**src/rtl/pll_reset_sequencer_pkg.sv**
```systemverilog
// Shared types and helpers for the PLL reset sequencer.
// Optional lock-loss counter is enabled with PLL_LOCK_LOSS_CNT_EN.
package pll_seq_pkg;

    typedef enum logic [2:0] {
        PLL_RST   = 3'd0,
        WAIT_LOCK = 3'd1,
        STABLE    = 3'd2,
        RELEASE   = 3'd3,
        RUN       = 3'd4,
        FAIL      = 3'd5
    } seq_state_e;

    localparam int unsigned LOCK_LOSS_CNT_W = 8;

    // Shared timer must hold the longest interval the sequencer measures.
    function automatic int unsigned seq_cnt_width(input int unsigned lock_timeout,
                                                  input int unsigned stable_cycles,
                                                  input int unsigned release_span);
        int unsigned m;
        m = lock_timeout;
        if (stable_cycles > m) m = stable_cycles;
        if (release_span > m) m = release_span;
        return $clog2(m) + 1;
    endfunction

endpackage

```
**src/rtl/pll_reset_sequencer_if.sv**
```systemverilog
// PLL-side and domain-side signals of the reset sequencer.
// lock_loss_cnt exists only when PLL_LOCK_LOSS_CNT_EN is defined.
interface pll_reset_sequencer_if #(
    parameter int unsigned NUM_DOMAINS = 3
);
    import pll_seq_pkg::*;

    logic                   pll_locked;
    logic                   soft_reset;
    logic                   pll_areset;
    logic [NUM_DOMAINS-1:0] dom_reset_n;
    logic                   ready;
    logic                   fail;
    logic [2:0]             state_dbg;
`ifdef PLL_LOCK_LOSS_CNT_EN
    logic [LOCK_LOSS_CNT_W-1:0] lock_loss_cnt;
`endif

    modport master (
        input  pll_locked,
        input  soft_reset,
        output pll_areset,
        output dom_reset_n,
        output ready,
        output fail,
        output state_dbg
`ifdef PLL_LOCK_LOSS_CNT_EN
        , output lock_loss_cnt
`endif
    );

    modport slave (
        output pll_locked,
        output soft_reset,
        input  pll_areset,
        input  dom_reset_n,
        input  ready,
        input  fail,
        input  state_dbg
`ifdef PLL_LOCK_LOSS_CNT_EN
        , input lock_loss_cnt
`endif
    );

endinterface

```
**src/rtl/pll_reset_sequencer_sync_2ff.sv**
```systemverilog
// Single-bit two-flop synchronizer, async active-low reset to 0.
module sync_2ff (
    input  logic clk,
    input  logic reset_n,
    input  logic i_d,
    output logic o_q
);

    logic r_meta;
    logic r_sync;

    always_ff @(posedge clk or negedge reset_n) begin
        if (!reset_n) begin
            r_meta <= 1'b0;
            r_sync <= 1'b0;
        end else begin
            r_meta <= i_d;
            r_sync <= r_meta;
        end
    end

    assign o_q = r_sync;

endmodule

```
**src/rtl/pll_reset_sequencer.sv**
```systemverilog
// PLL bring-up and staggered domain reset release sequencer.
// Define PLL_LOCK_LOSS_CNT_EN to add the saturating lock_loss_cnt output.
module pll_reset_sequencer
    import pll_seq_pkg::*;
#(
    parameter int unsigned NUM_DOMAINS    = 3,
    parameter int unsigned PLL_RST_CYCLES = 16,
    parameter int unsigned LOCK_TIMEOUT   = 50000,
    parameter int unsigned STABLE_CYCLES  = 1024,
    parameter int unsigned STAGE_GAP      = 16,
    parameter int unsigned MAX_RETRIES    = 4
) (
    input  logic                  clk,
    input  logic                  reset_n,
    pll_reset_sequencer_if.master bus
);

    localparam int unsigned CNT_W = seq_cnt_width(LOCK_TIMEOUT, STABLE_CYCLES,
                                                  NUM_DOMAINS * STAGE_GAP);
    localparam int unsigned RTY_W = $clog2(MAX_RETRIES + 1);
    localparam int unsigned IDX_W = (NUM_DOMAINS > 1) ? $clog2(NUM_DOMAINS) : 1;

    localparam logic [CNT_W-1:0] RST_LAST = CNT_W'(PLL_RST_CYCLES - 1);
    localparam logic [CNT_W-1:0] TMO_LAST = CNT_W'(LOCK_TIMEOUT - 1);
    localparam logic [CNT_W-1:0] STB_LAST = CNT_W'(STABLE_CYCLES - 1);
    localparam logic [CNT_W-1:0] GAP_LAST = CNT_W'(STAGE_GAP - 1);
    localparam logic [RTY_W-1:0] RTY_LAST = RTY_W'(MAX_RETRIES - 1);
    localparam logic [IDX_W-1:0] IDX_LAST = IDX_W'(NUM_DOMAINS - 1);

    seq_state_e             r_state;
    logic [CNT_W-1:0]       r_cnt;
    logic [RTY_W-1:0]       r_retries;
    logic [IDX_W-1:0]       r_idx;
    logic                   r_pll_areset;
    logic [NUM_DOMAINS-1:0] r_dom_reset_n;
    logic                   r_ready;
    logic                   r_fail;
    logic                   w_locked_s;

    sync_2ff u_lock_sync (
        .clk     (clk),
        .reset_n (reset_n),
        .i_d     (bus.pll_locked),
        .o_q     (w_locked_s)
    );

    always_ff @(posedge clk or negedge reset_n) begin
        if (!reset_n) begin
            r_state       <= PLL_RST;
            r_cnt         <= '0;
            r_retries     <= '0;
            r_idx         <= '0;
            r_pll_areset  <= 1'b1;
            r_dom_reset_n <= '0;
            r_ready       <= 1'b0;
            r_fail        <= 1'b0;
        end else begin
            case (r_state)
                PLL_RST: begin
                    r_pll_areset <= 1'b1;
                    if (r_cnt == RST_LAST) begin
                        r_state      <= WAIT_LOCK;
                        r_cnt        <= '0;
                        r_pll_areset <= 1'b0;
                    end else begin
                        r_cnt <= r_cnt + CNT_W'(1);
                    end
                end
                WAIT_LOCK: begin
                    if (w_locked_s) begin
                        r_state <= STABLE;
                        r_cnt   <= '0;
                    end else if (r_cnt == TMO_LAST) begin
                        r_cnt     <= '0;
                        r_retries <= r_retries + RTY_W'(1);
                        if (r_retries == RTY_LAST) begin
                            r_state      <= FAIL;
                            r_fail       <= 1'b1;
                            r_pll_areset <= 1'b0;
                        end else begin
                            r_state      <= PLL_RST;
                            r_pll_areset <= 1'b1;
                        end
                    end else begin
                        r_cnt <= r_cnt + CNT_W'(1);
                    end
                end
                STABLE: begin
                    if (!w_locked_s) begin
                        r_state <= WAIT_LOCK;
                        r_cnt   <= '0;
                    end else if (bus.soft_reset) begin
                        r_cnt <= '0;
                    end else if (r_cnt == STB_LAST) begin
                        r_state <= RELEASE;
                        r_cnt   <= '0;
                        r_idx   <= '0;
                    end else begin
                        r_cnt <= r_cnt + CNT_W'(1);
                    end
                end
                RELEASE, RUN: begin
                    // Lock loss outranks soft reset; both drop every domain at once.
                    if (!w_locked_s) begin
                        r_state       <= WAIT_LOCK;
                        r_cnt         <= '0;
                        r_dom_reset_n <= '0;
                        r_ready       <= 1'b0;
                    end else if (bus.soft_reset) begin
                        r_state       <= STABLE;
                        r_cnt         <= '0;
                        r_dom_reset_n <= '0;
                        r_ready       <= 1'b0;
                    end else if (r_state == RELEASE) begin
                        if (r_cnt == GAP_LAST) begin
                            r_cnt         <= '0;
                            r_dom_reset_n <= (r_dom_reset_n << 1) | NUM_DOMAINS'(1);
                            r_idx         <= r_idx + IDX_W'(1);
                            if (r_idx == IDX_LAST) begin
                                r_state   <= RUN;
                                r_ready   <= 1'b1;
                                r_retries <= '0;
                            end
                        end else begin
                            r_cnt <= r_cnt + CNT_W'(1);
                        end
                    end
                end
                FAIL: begin
                    r_pll_areset  <= 1'b0;
                    r_fail        <= 1'b1;
                    r_dom_reset_n <= '0;
                    r_ready       <= 1'b0;
                end
                default: begin
                    r_state      <= PLL_RST;
                    r_cnt        <= '0;
                    r_pll_areset <= 1'b1;
                end
            endcase
        end
    end

`ifdef PLL_LOCK_LOSS_CNT_EN
    logic                       r_locked_q;
    logic [LOCK_LOSS_CNT_W-1:0] r_lock_loss_cnt;

    always_ff @(posedge clk or negedge reset_n) begin
        if (!reset_n) begin
            r_locked_q      <= 1'b0;
            r_lock_loss_cnt <= '0;
        end else begin
            r_locked_q <= w_locked_s;
            if (r_locked_q && !w_locked_s && r_lock_loss_cnt != '1 &&
                (r_state == STABLE || r_state == RELEASE || r_state == RUN)) begin
                r_lock_loss_cnt <= r_lock_loss_cnt + LOCK_LOSS_CNT_W'(1);
            end
        end
    end

    assign bus.lock_loss_cnt = r_lock_loss_cnt;
`endif

    assign bus.pll_areset  = r_pll_areset;
    assign bus.dom_reset_n = r_dom_reset_n;
    assign bus.ready       = r_ready;
    assign bus.fail        = r_fail;
    assign bus.state_dbg   = r_state;

endmodule

```
**src/flat_wrapper.sv**
```systemverilog
// flat-port wrapper written by rule: the top's interface ports become plain ports
module pll_reset_sequencer_flat import pll_seq_pkg::*;
#(
    parameter int unsigned NUM_DOMAINS    = 3,
    parameter int unsigned PLL_RST_CYCLES = 16,
    parameter int unsigned LOCK_TIMEOUT   = 50000,
    parameter int unsigned STABLE_CYCLES  = 1024,
    parameter int unsigned STAGE_GAP      = 16,
    parameter int unsigned MAX_RETRIES    = 4
)
  (clk, reset_n, bus_pll_locked, bus_soft_reset, bus_pll_areset, bus_dom_reset_n, bus_ready, bus_fail, bus_state_dbg);
  pll_reset_sequencer_if #(.NUM_DOMAINS(NUM_DOMAINS)) bus_i ();
  input  logic clk;
  input  logic reset_n;
  input wire logic [$bits(bus_i.pll_locked)-1:0] bus_pll_locked;
  input wire logic [$bits(bus_i.soft_reset)-1:0] bus_soft_reset;
  output wire logic [$bits(bus_i.pll_areset)-1:0] bus_pll_areset;
  output wire logic [$bits(bus_i.dom_reset_n)-1:0] bus_dom_reset_n;
  output wire logic [$bits(bus_i.ready)-1:0] bus_ready;
  output wire logic [$bits(bus_i.fail)-1:0] bus_fail;
  output wire logic [$bits(bus_i.state_dbg)-1:0] bus_state_dbg;
  assign bus_i.pll_locked = bus_pll_locked;
  assign bus_i.soft_reset = bus_soft_reset;
  assign bus_pll_areset = bus_i.pll_areset;
  assign bus_dom_reset_n = bus_i.dom_reset_n;
  assign bus_ready = bus_i.ready;
  assign bus_fail = bus_i.fail;
  assign bus_state_dbg = bus_i.state_dbg;
  pll_reset_sequencer #(.NUM_DOMAINS(NUM_DOMAINS), .PLL_RST_CYCLES(PLL_RST_CYCLES), .LOCK_TIMEOUT(LOCK_TIMEOUT), .STABLE_CYCLES(STABLE_CYCLES), .STAGE_GAP(STAGE_GAP), .MAX_RETRIES(MAX_RETRIES)) u_core (.clk(clk), .reset_n(reset_n), .bus(bus_i));
endmodule
```
**config.mk**
```make
export PLATFORM = asap7
export DESIGN_NAME = pll_reset_sequencer_flat
export DESIGN_NICKNAME = d
export VERILOG_FILES = /design/src/rtl/pll_reset_sequencer_pkg.sv /design/src/rtl/pll_reset_sequencer_if.sv /design/src/rtl/pll_reset_sequencer_sync_2ff.sv /design/src/rtl/pll_reset_sequencer.sv /design/src/flat_wrapper.sv
export SDC_FILE = /design/constraint.sdc
export NUM_CORES = 1
export LEC_CHECK = 0
export BUFFER_PORTS_ARGS = -buffer_cell BUFx2_ASAP7_75t_R
export CORE_MARGIN = 1
export CORE_UTILIZATION = 40
export CORNER = WC
export DETAILED_ROUTE_END_ITERATION = 10
export SYNTH_ARGS = -nofsm -noshare
export SYNTH_HDL_FRONTEND = slang
export SYNTH_SLANG_ARGS = --single-unit
```
**constraint.sdc**
```tcl
# times in ps, capacitances in fF
create_clock -name clk -period 500 [get_ports clk]
set_input_delay 75 -clock clk [delete_from_list [all_inputs] [get_ports clk]]
set_output_delay 75 -clock clk [all_outputs]
set_load 5 [all_outputs]
```
==> run metrics, run 1 <==
worst setup margin -10.69 ps; Comb pwr share 0.630; CTS Root Cell BUFx2; fin crit period 510.7 ps; clock tree buffer depth 2; f_max 1.958 GHz; CP max stage cell DFFASRHQNx1; vias post-DR 2325; Placement Setup Slack -34.85 ps; worst path required time 550 ps; Synth Flop Type DFFASRHQNx1; CP Launch Type register; hold path start bus_pll_locked; Cell Int Power 0.0001587 W; post-synthesis cell area 30.40 µm²; Synth Register Bits 33; Max-Cap Viols 0; ys async rst share 1.000; worst clock skew 10.15 ps; critical path endpoint category register; Netlist cell types 35; die width 10.72 µm; Total GRT Usage 0.06298; sequence of cells on the critical path OR4x2 > OR5x1 > OR5x1 > OR4x1 > XOR2x2 > AND2x4; Finished Layout Cells 372; Yosys warning count 1; fraction of layout cells with a size suffix above 1 0.3387; # H-tree levels 2; Post-Synthesis Mean Instance Area 0.1333 µm²; Die H 10.72 µm; crit-path max FO 3; CTS tree done; CP arrival 560 ps; Final setup viols 3; status finished, violations left; net load switching power 0.0001284 W; number of clock sinks 33; initial core utilization 0.4204; sequential share of power 0.248; vias in the first global route 2102; first-pass GRT wire length 917 µm; gpl congestion 0.5300; residual DRC count 0; Worst-Skew Late Latency 79 ps; RSZ-0062 raised after global routing yes; Pleak 395.4 nW; DP Wirelength 425.5 µm; # placed instances 359; P per Cell Area 7645 mW/mm²; Worst R2R Path Depth 6; Tcrit/Tclk final 1.021; Placement Rows 31; number of port buffers 12; IO Pins 13; largest net degree at the start of global routing 34; Switching Fraction 0.4466; CP most frequent cell OR5x1; drt via density 6.250; maximum vdd drop 1512 µV; Rel. slew slack 0.2847; sequential area share after synthesis 0.4115; clock share of power 0.122; antenna viol nets, final 0; DR WL/cell 1.508 µm; final slew viol count 0; Hold Vio Cnt, Final 0; fin util 0.5200; total power 0.0002875 W; Die ar. 114.9 µm²; Largest stage delay, worst path 100 ps; Worst-Margin Slew 228.9 ps; antenna diode count 0; Worst R2R Start u_core.r_cnt[3]$_DFFE_PN0P_; Detailed Routing Iterations Pass 1 2; hold depth 2; failing checks setup timing; Worst Setup Path Type reg -> reg; Final #Nets 314; Critical Path Start u_core.r_cnt[3]$_DFFE_PN0P_; clk slew on worst S/H paths 47 ps; Area growth syn-to-layout 23.69%; Hold WC Path Type in -> reg; Syn Inst Count 228; fillers 417; final WL 561 µm; total congestion overflow 0; core area 72.32 µm²; CTS Buf Count 5; Iter 0 DRT Violations 52
flip-flops by register name, summed over array words and instances, names as in the netlist:
signal and cells:
u_core.bus.dom_reset_n 3, u_core.r_retries 3, u_core.r_cnt 17, u_core.r_idx 2, u_core.bus.state_dbg 3, u_core.u_lock_sync.r_meta 1, u_core.bus.fail 1, u_core.bus.ready 1
u_core.u_lock_sync.o_q 1, u_core.bus.pll_areset 1
cell families (layout without fill, tap and decap cells):
logic type,count (synthesis),in the layout,synth area share
compound gates,60,60,0.2211
simple gates,89,89,0.2724
xor+xnor,3,3,0.01583
flops,33,33,0.4115
other cells,1,33,0.001439
buf+inv,42,92,0.07770
routing by layer:
layer | vias to the layer above | wire length (µm) | global-route usage
M1 | 923 | - | -
M2 | 1313 | 227 | 0.1339
M3 | 70 | 293 | 0.1352
M4 | 19 | 23 | 0.01587
M5 | 0 | 17 | 0.01988
M6 | 0 | 0 | 0
M7 | - | 0 | 0
metrics by stage:
stage	hold slack [ps]	area (µm²)	TNS [ps]
after floorplan	32.16	31.87	-186.4
after global placement	70.74	36.38	-65.52
after detailed placement	70.54	36.38	-76.86
after CTS	15.08	37.32	-40.82
after global routing	11.22	37.60	-71.01
final	17.86	37.60	-28.59
power groups by stage:
stage | Combinational [W] | Sequential, W | Clock, W
after global placement | 0.000179 | 0.0000726 | 0
after floorplan | 0.000141 | 0.0000685 | 0
after detailed placement | 0.000179 | 0.0000728 | 0
after CTS | 0.000179 | 0.0000714 | 0.0000360
final | 0.000181 | 0.0000712 | 0.0000352
after global routing | 0.000190 | 0.0000723 | 0.0000377
layout by cell type, fill, tap and decap left out, types with 5 or more instances in the layout:
master        n
BUFx2        55
TIEHIx1      33
NAND2x1      16
AO21x1       18
AND3x1       18
OAI21x1      12
AND2x2        7
OA211x2       6
AND5x1        5
BUFx3         6
OA21x2        9
INVx1        25
DFFASRHQNx1  33
NOR2x1        9
OR3x1        16
cell type report:
type	instances	area, µm²	area share
clock inverters	1	0.08748	0.002326
flip-flops and latches	33	12.51	0.3327
clock buffers	6	0.5395	0.01435
tie cells	33	1.443	0.03839
well taps	62	1.808	0.04808
inverters	28	1.298	0.03451
multi-input cells	152	15.60	0.4149
repair buffers	57	4.316	0.1148
path summary, 6_finish.rpt:
check	endpoint	slack, ps
min in group asynchronous	u_core.r_cnt[5]$_DFFE_PN0P_	33
max in group asynchronous	u_core.bus.pll_areset$_DFFE_PN1P_	363
min	u_core.u_lock_sync.r_meta$_DFF_PN0_	18
max	u_core.r_cnt[16]$_DFFE_PN0P_	-11
max reg2reg	u_core.r_cnt[16]$_DFFE_PN0P_	-11
min reg2reg	u_core.u_lock_sync.o_q$_DFF_PN0_	68
critical path: cells and delay by family, from the launching register on:
family | cells | cell delay (ps)
flops | 1 | 100
simple gates | 5 | 330
xor+xnor | 1 | 54
cell usage after synthesis (3+ instances only):
cell type | n | share of area
AND2x2 | 7 | 0.020
AND3x1 | 18 | 0.052
AND4x1 | 3 | 0.010
AND5x1 | 5 | 0.019
AO21x1 | 18 | 0.052
AO221x1 | 3 | 0.014
AOI21x1 | 4 | 0.015
BUFx2 | 10 | 0.024
BUFx3 | 3 | 0.0086
DFFASRHQNx1 | 33 | 0.41
INVx1 | 28 | 0.040
NAND2x1 | 17 | 0.049
NOR2x1 | 10 | 0.029
OA211x2 | 6 | 0.023
OA21x2 | 9 | 0.030
OAI21x1 | 12 | 0.046
OR2x2 | 4 | 0.012
OR3x1 | 16 | 0.046
what timing repair did:
item,CTS,global route
hold endpoints to repair,1,0
setup buffers,3,2
resized for setup,2,3
setup endpoints to repair,5,11
hold buffers,1,0
pin swaps,7,4
Note: power is estimated with default switching activity, not from simulation.
==> run 2: changes to the inputs <==
- clock period: 500 -> 470 ps (I/O delays scaled with it)
==> run metrics, run 2 (synthesis results as in run 1) <==
worst clock skew 8.428 ps; residual DRC count 0; P per Cell Area 8190 mW/mm²; Hold Vio Cnt, Final 0; antenna viol nets, final 0; Placement Rows 31; Setup TNS Final -146.2 ps; vias post-DR 2346; CTS Root Cell BUFx2; Final #Nets 319; # H-tree levels 2; Final setup viols 6; CP Launch Type register; crit-path max FO 6; most frequent cells in the layout BUFx2 (54), DFFASRHQNx1 (33), TIEHIx1 (33); die width 10.72 µm; DP Wirelength 428 µm; Top reg by flops u_core.r_cnt; Iter 0 DRT Violations 55; first-pass GRT wire length 949 µm; Total GRT Usage 0.06432; number of port buffers 12; sequential share of power 0.239; max reg flops 17; Worst-Skew Late Latency 75 ps; antenna diode count 0; total congestion overflow 0; number of clock sinks 33; Comb pwr share 0.645; drt via density 6.239; DR WL/cell 1.511 µm; critical path endpoint category register; clock share of power 0.116; Pleak 413.2 nW; Rel. slew slack 0.3099; fin util 0.5290; maximum vdd drop 1493 µV; clk slew on worst S/H paths 44 ps; fin crit period 501.9 ps; CP arrival 549 ps; status finished, violations left; Detailed Routing Iterations Pass 1 4; final slew viol count 0; Worst-Margin Slew 220.8 ps; RSZ-0062 raised after global routing yes; initial core utilization 0.4204; Cell Int Power 0.0001754 W; IO Pins 13; failing checks setup timing; core area 72.32 µm²; Tcrit/Tclk final 1.068; net load switching power 0.0001375 W; gpl congestion 0.5502; Switching Fraction 0.4389; worst setup margin -31.93 ps; worst path required time 517 ps; vias in the first global route 2156; f_max 1.992 GHz; CTS Buf Count 5; final WL 568 µm; commonest non-fill, non-tap cell in the layout BUFx2; Die H 10.72 µm; Hold WC Path Type in -> reg; fraction of layout cells with a size suffix above 1 0.3599; Die ar. 114.9 µm²; clock tree buffer depth 2; largest net degree at the start of global routing 34; Worst Setup Path Type reg -> reg; Area growth syn-to-layout 25.85%; CTS tree done; Max-Cap Viols 0
run 2: worst paths after layout:
check                      cells after the start                                   to                           startpoint  slack [ps]
min in group asynchronous                      1         u_core.r_cnt[11]$_DFFE_PN0P_                              reset_n          31
min                                            2  u_core.u_lock_sync.r_meta$_DFF_PN0_                       bus_pll_locked          17
min reg2reg                                    1     u_core.u_lock_sync.o_q$_DFF_PN0_  u_core.u_lock_sync.r_meta$_DFF_PN0_          58
max reg2reg                                    7         u_core.r_cnt[15]$_DFFE_PN0P_          u_core.r_cnt[0]$_DFFE_PN0P_         -32
max                                            7         u_core.r_cnt[15]$_DFFE_PN0P_          u_core.r_cnt[0]$_DFFE_PN0P_         -32
max in group asynchronous                      1    u_core.bus.pll_areset$_DFFE_PN1P_                              reset_n         338
run 2: cell type report:
class,count,area [µm²]
Clock buffer,6,0.5686
Fill cell,421,34.06
Inverter,28,1.341
Multi-Input combinational cell,152,15.64
Sequential cell,33,12.51
Tap cell,62,1.808
Tie cell,33,1.443
Timing Repair Buffer,62,4.943
run 2: layer usage:
metal | global-route usage | wire length [µm] | vias up
M5 | 0.01688 | 13 | 0
M1 | - | - | 932
M6 | 0 | 0 | 0
M4 | 0.01731 | 32 | 17
M3 | 0.1360 | 304 | 97
M7 | 0 | 0 | -
M2 | 0.1413 | 218 | 1300
run 2: repair_timing:
action / 4_1_cts / 5_1_grt
pin swaps: 5 / 4
hold buffers: 1 / 0
resized for setup: 3 / 8
hold endpoints to repair: 1 / 0
setup buffers: 5 / 5
endpoints found under the setup margin: 18 / 22
run 2: worst max-delay path, stage by stage, from the launching register on:
cell and delay (ps):
DFFASRHQNx1 101, OR4x2 75, OR5x1 71, OR5x1 78
BUFx3 40, OR3x1 50, NAND2x1 19, AND3x2 41
run 2: power by group through the flow:
stage | Clock [W] | Combinational [W] | Sequential (W)
floorplan | 0 | 0.000154 | 0.0000733
global placement | 0 | 0.000196 | 0.0000765
detailed placement | 0 | 0.000195 | 0.0000768
CTS | 0.0000370 | 0.000197 | 0.0000751
global route | 0.0000387 | 0.000211 | 0.0000760
finish | 0.0000363 | 0.000202 | 0.0000750
run 2: metrics by stage:
stage	std cells	setup WS (ps)	area, µm²	hold slack (ps)	power [W]
6_report	376	-31.93	38.26	16.78	0.0003133
5_1_grt	376	-43.89	38.26	10.72	0.0003261
4_1_cts	371	-33.54	37.69	13.58	0.0003094
3_5_place_dp	359	-35.79	36.60	70.01	0.0002723
3_3_place_gp	359	-29.36	36.60	70.01	0.0002722
2_1_floorplan	260	-100.0	32.06	27.66	0.0002273
==> run 3: changes to the inputs <==
- CTS_BUF_LIST: unset -> BUFx8_ASAP7_75t_R
- SETUP_SLACK_MARGIN: unset -> 50.0
==> run metrics, run 3 (synthesis results as in run 1) <==
final slew viol count 0; CP arrival 524 ps; Post-CTS Hold Buffers 0; Top reg by flops u_core.r_cnt; Detailed Routing Iterations Pass 1 3; antenna diode count 0; most frequent cells in the layout BUFx2 (58), DFFASRHQNx1 (33), TIEHIx1 (33); DR WL/cell 1.495 µm; RSZ-0062 raised after global routing yes; Final #Nets 337; Die ar. 114.9 µm²; vias in the first global route 2161; Register Area 12.51 µm²; gpl congestion 0.5718; first-pass GRT wire length 966 µm; CTS Root Cell BUFx8; DP Area 37.82 µm²; initial core utilization 0.4204; vias post-DR 2425; CTS tree done; final WL 592 µm; Area growth syn-to-layout 34.77%; Worst-Skew Late Latency 67 ps; worst path required time 506 ps; antenna viol nets, final 0; Hold WC Path Type in -> reg; fraction of layout cells with a size suffix above 1 0.4132; largest net degree at the start of global routing 26; worst setup margin -17.89 ps; Final setup viols 5; DP Wirelength 452.3 µm; Iter 0 DRT Violations 66; worst clock skew 3.281 ps; clock tree buffer depth 2; Pleak 467.7 nW; f_max 2.050 GHz; fin crit period 487.9 ps; die width 10.72 µm; # H-tree levels 2; P per Cell Area 8794 mW/mm²; number of clock sinks 33; fillers 398; Hold Vio Cnt, Final 0; sequence of cells on the critical path OR4x2 > OR5x1 > OR5x1 > OR4x1 > XOR2x2 > AND2x4; status finished, violations left; Total GRT Usage 0.06575; IO Pins 13; Largest stage delay, worst path 93 ps; number of port buffers 12; Non-Filler Cell Area, Final 40.97 µm²; CTS Buf Count 5; failing checks setup timing; crit-path max FO 3; residual DRC count 0; total power 0.0003603 W; core area 72.32 µm²; critical path endpoint category register; Max-Cap Viols 0; Worst Setup Path Type reg -> reg; commonest non-fill, non-tap cell in the layout BUFx2; CP most frequent cell OR5x1; CP Launch Type register; Die H 10.72 µm; CP max stage cell DFFASRHQNx1; Tcrit/Tclk final 1.038; Multi-input gate area 16.17 µm²; max reg flops 17; maximum vdd drop 1780 µV; Placement Rows 31; total congestion overflow 0; drt via density 6.124; Rel. slew slack 0.4525; Worst-Margin Slew 175.2 ps; clk slew on worst S/H paths 22 ps
-- run 3: layout make-up --
class	instances	area share
sequential	33	0.3053
clock inverter	1	0.001423
multi-input combinational	152	0.3947
tap	62	0.04413
clock buffer	7	0.02989
tie	33	0.03523
inverter	28	0.03488
timing repair buffer	80	0.1544
-- run 3: report_power, final --
part           switching, W  internal (W)
logic              0.000113      0.000111
registers        0.00000981     0.0000650
clock network     0.0000219     0.0000398
total              0.000145      0.000215
-- run 3: final timing paths --
path                                                     startpoint                                  end  slack (ps)  cells after the start
worst max-delay path                    u_core.r_cnt[0]$_DFFE_PN0P_         u_core.r_cnt[16]$_DFFE_PN0P_         -18                      6
worst min-delay path                                 bus_pll_locked  u_core.u_lock_sync.r_meta$_DFF_PN0_           4                      1
max in group asynchronous                                   reset_n          u_core.r_cnt[9]$_DFFE_PN0P_         320                      2
worst max register to register          u_core.r_cnt[0]$_DFFE_PN0P_         u_core.r_cnt[16]$_DFFE_PN0P_         -18                      6
worst min register to register  u_core.u_lock_sync.r_meta$_DFF_PN0_     u_core.u_lock_sync.o_q$_DFF_PN0_          68                      1
min in group asynchronous                                   reset_n         u_core.r_cnt[11]$_DFFE_PN0P_          35                      1
-- run 3: repair_timing --
action | in CTS | in global routing
setup buffers | 13 | 3
setup endpoints to repair | 31 | 31
pin swaps | 18 | 6
resized for setup | 20 | 0
-- run 3: per-stage QoR --
| step | TNS, ps | utilization | std cells | setup WS [ps] | hold WS [ps] |
|---|---|---|---|---|---|
| finish | -55.90 | 0.5665 | 396 | -17.89 | 4.353 |
| global route | -175.0 | 0.5665 | 396 | -26.94 | 2.462 |
| CTS | -49.29 | 0.5635 | 393 | -16.93 | 3.162 |
| detailed placement | -142.6 | 0.5230 | 372 | -49.47 | 68.27 |
| global placement | -122.4 | 0.5230 | 372 | -46.29 | 67.55 |
| floorplan | -344.9 | - | 260 | -99.88 | 27.66 |
-- run 3: worst max-delay path: cells and delay by family (launching register included) --
family           cells  cell delay (ps)
XOR/XNOR             1               54
flip-flops           1               93
AND/OR/NAND/NOR      5              311
-- run 3: routing by layer --
layer	global-route usage	vias up	part of all wire	wire (µm)
M2	0.1426	1351	0.39	231
M5	0.01838	0	0.022	13
M3	0.1410	88	0.53	311
M6	0	0	0	0
M4	0.01587	16	0.059	35
M1	-	970	-	-
M7	0	-	0	0
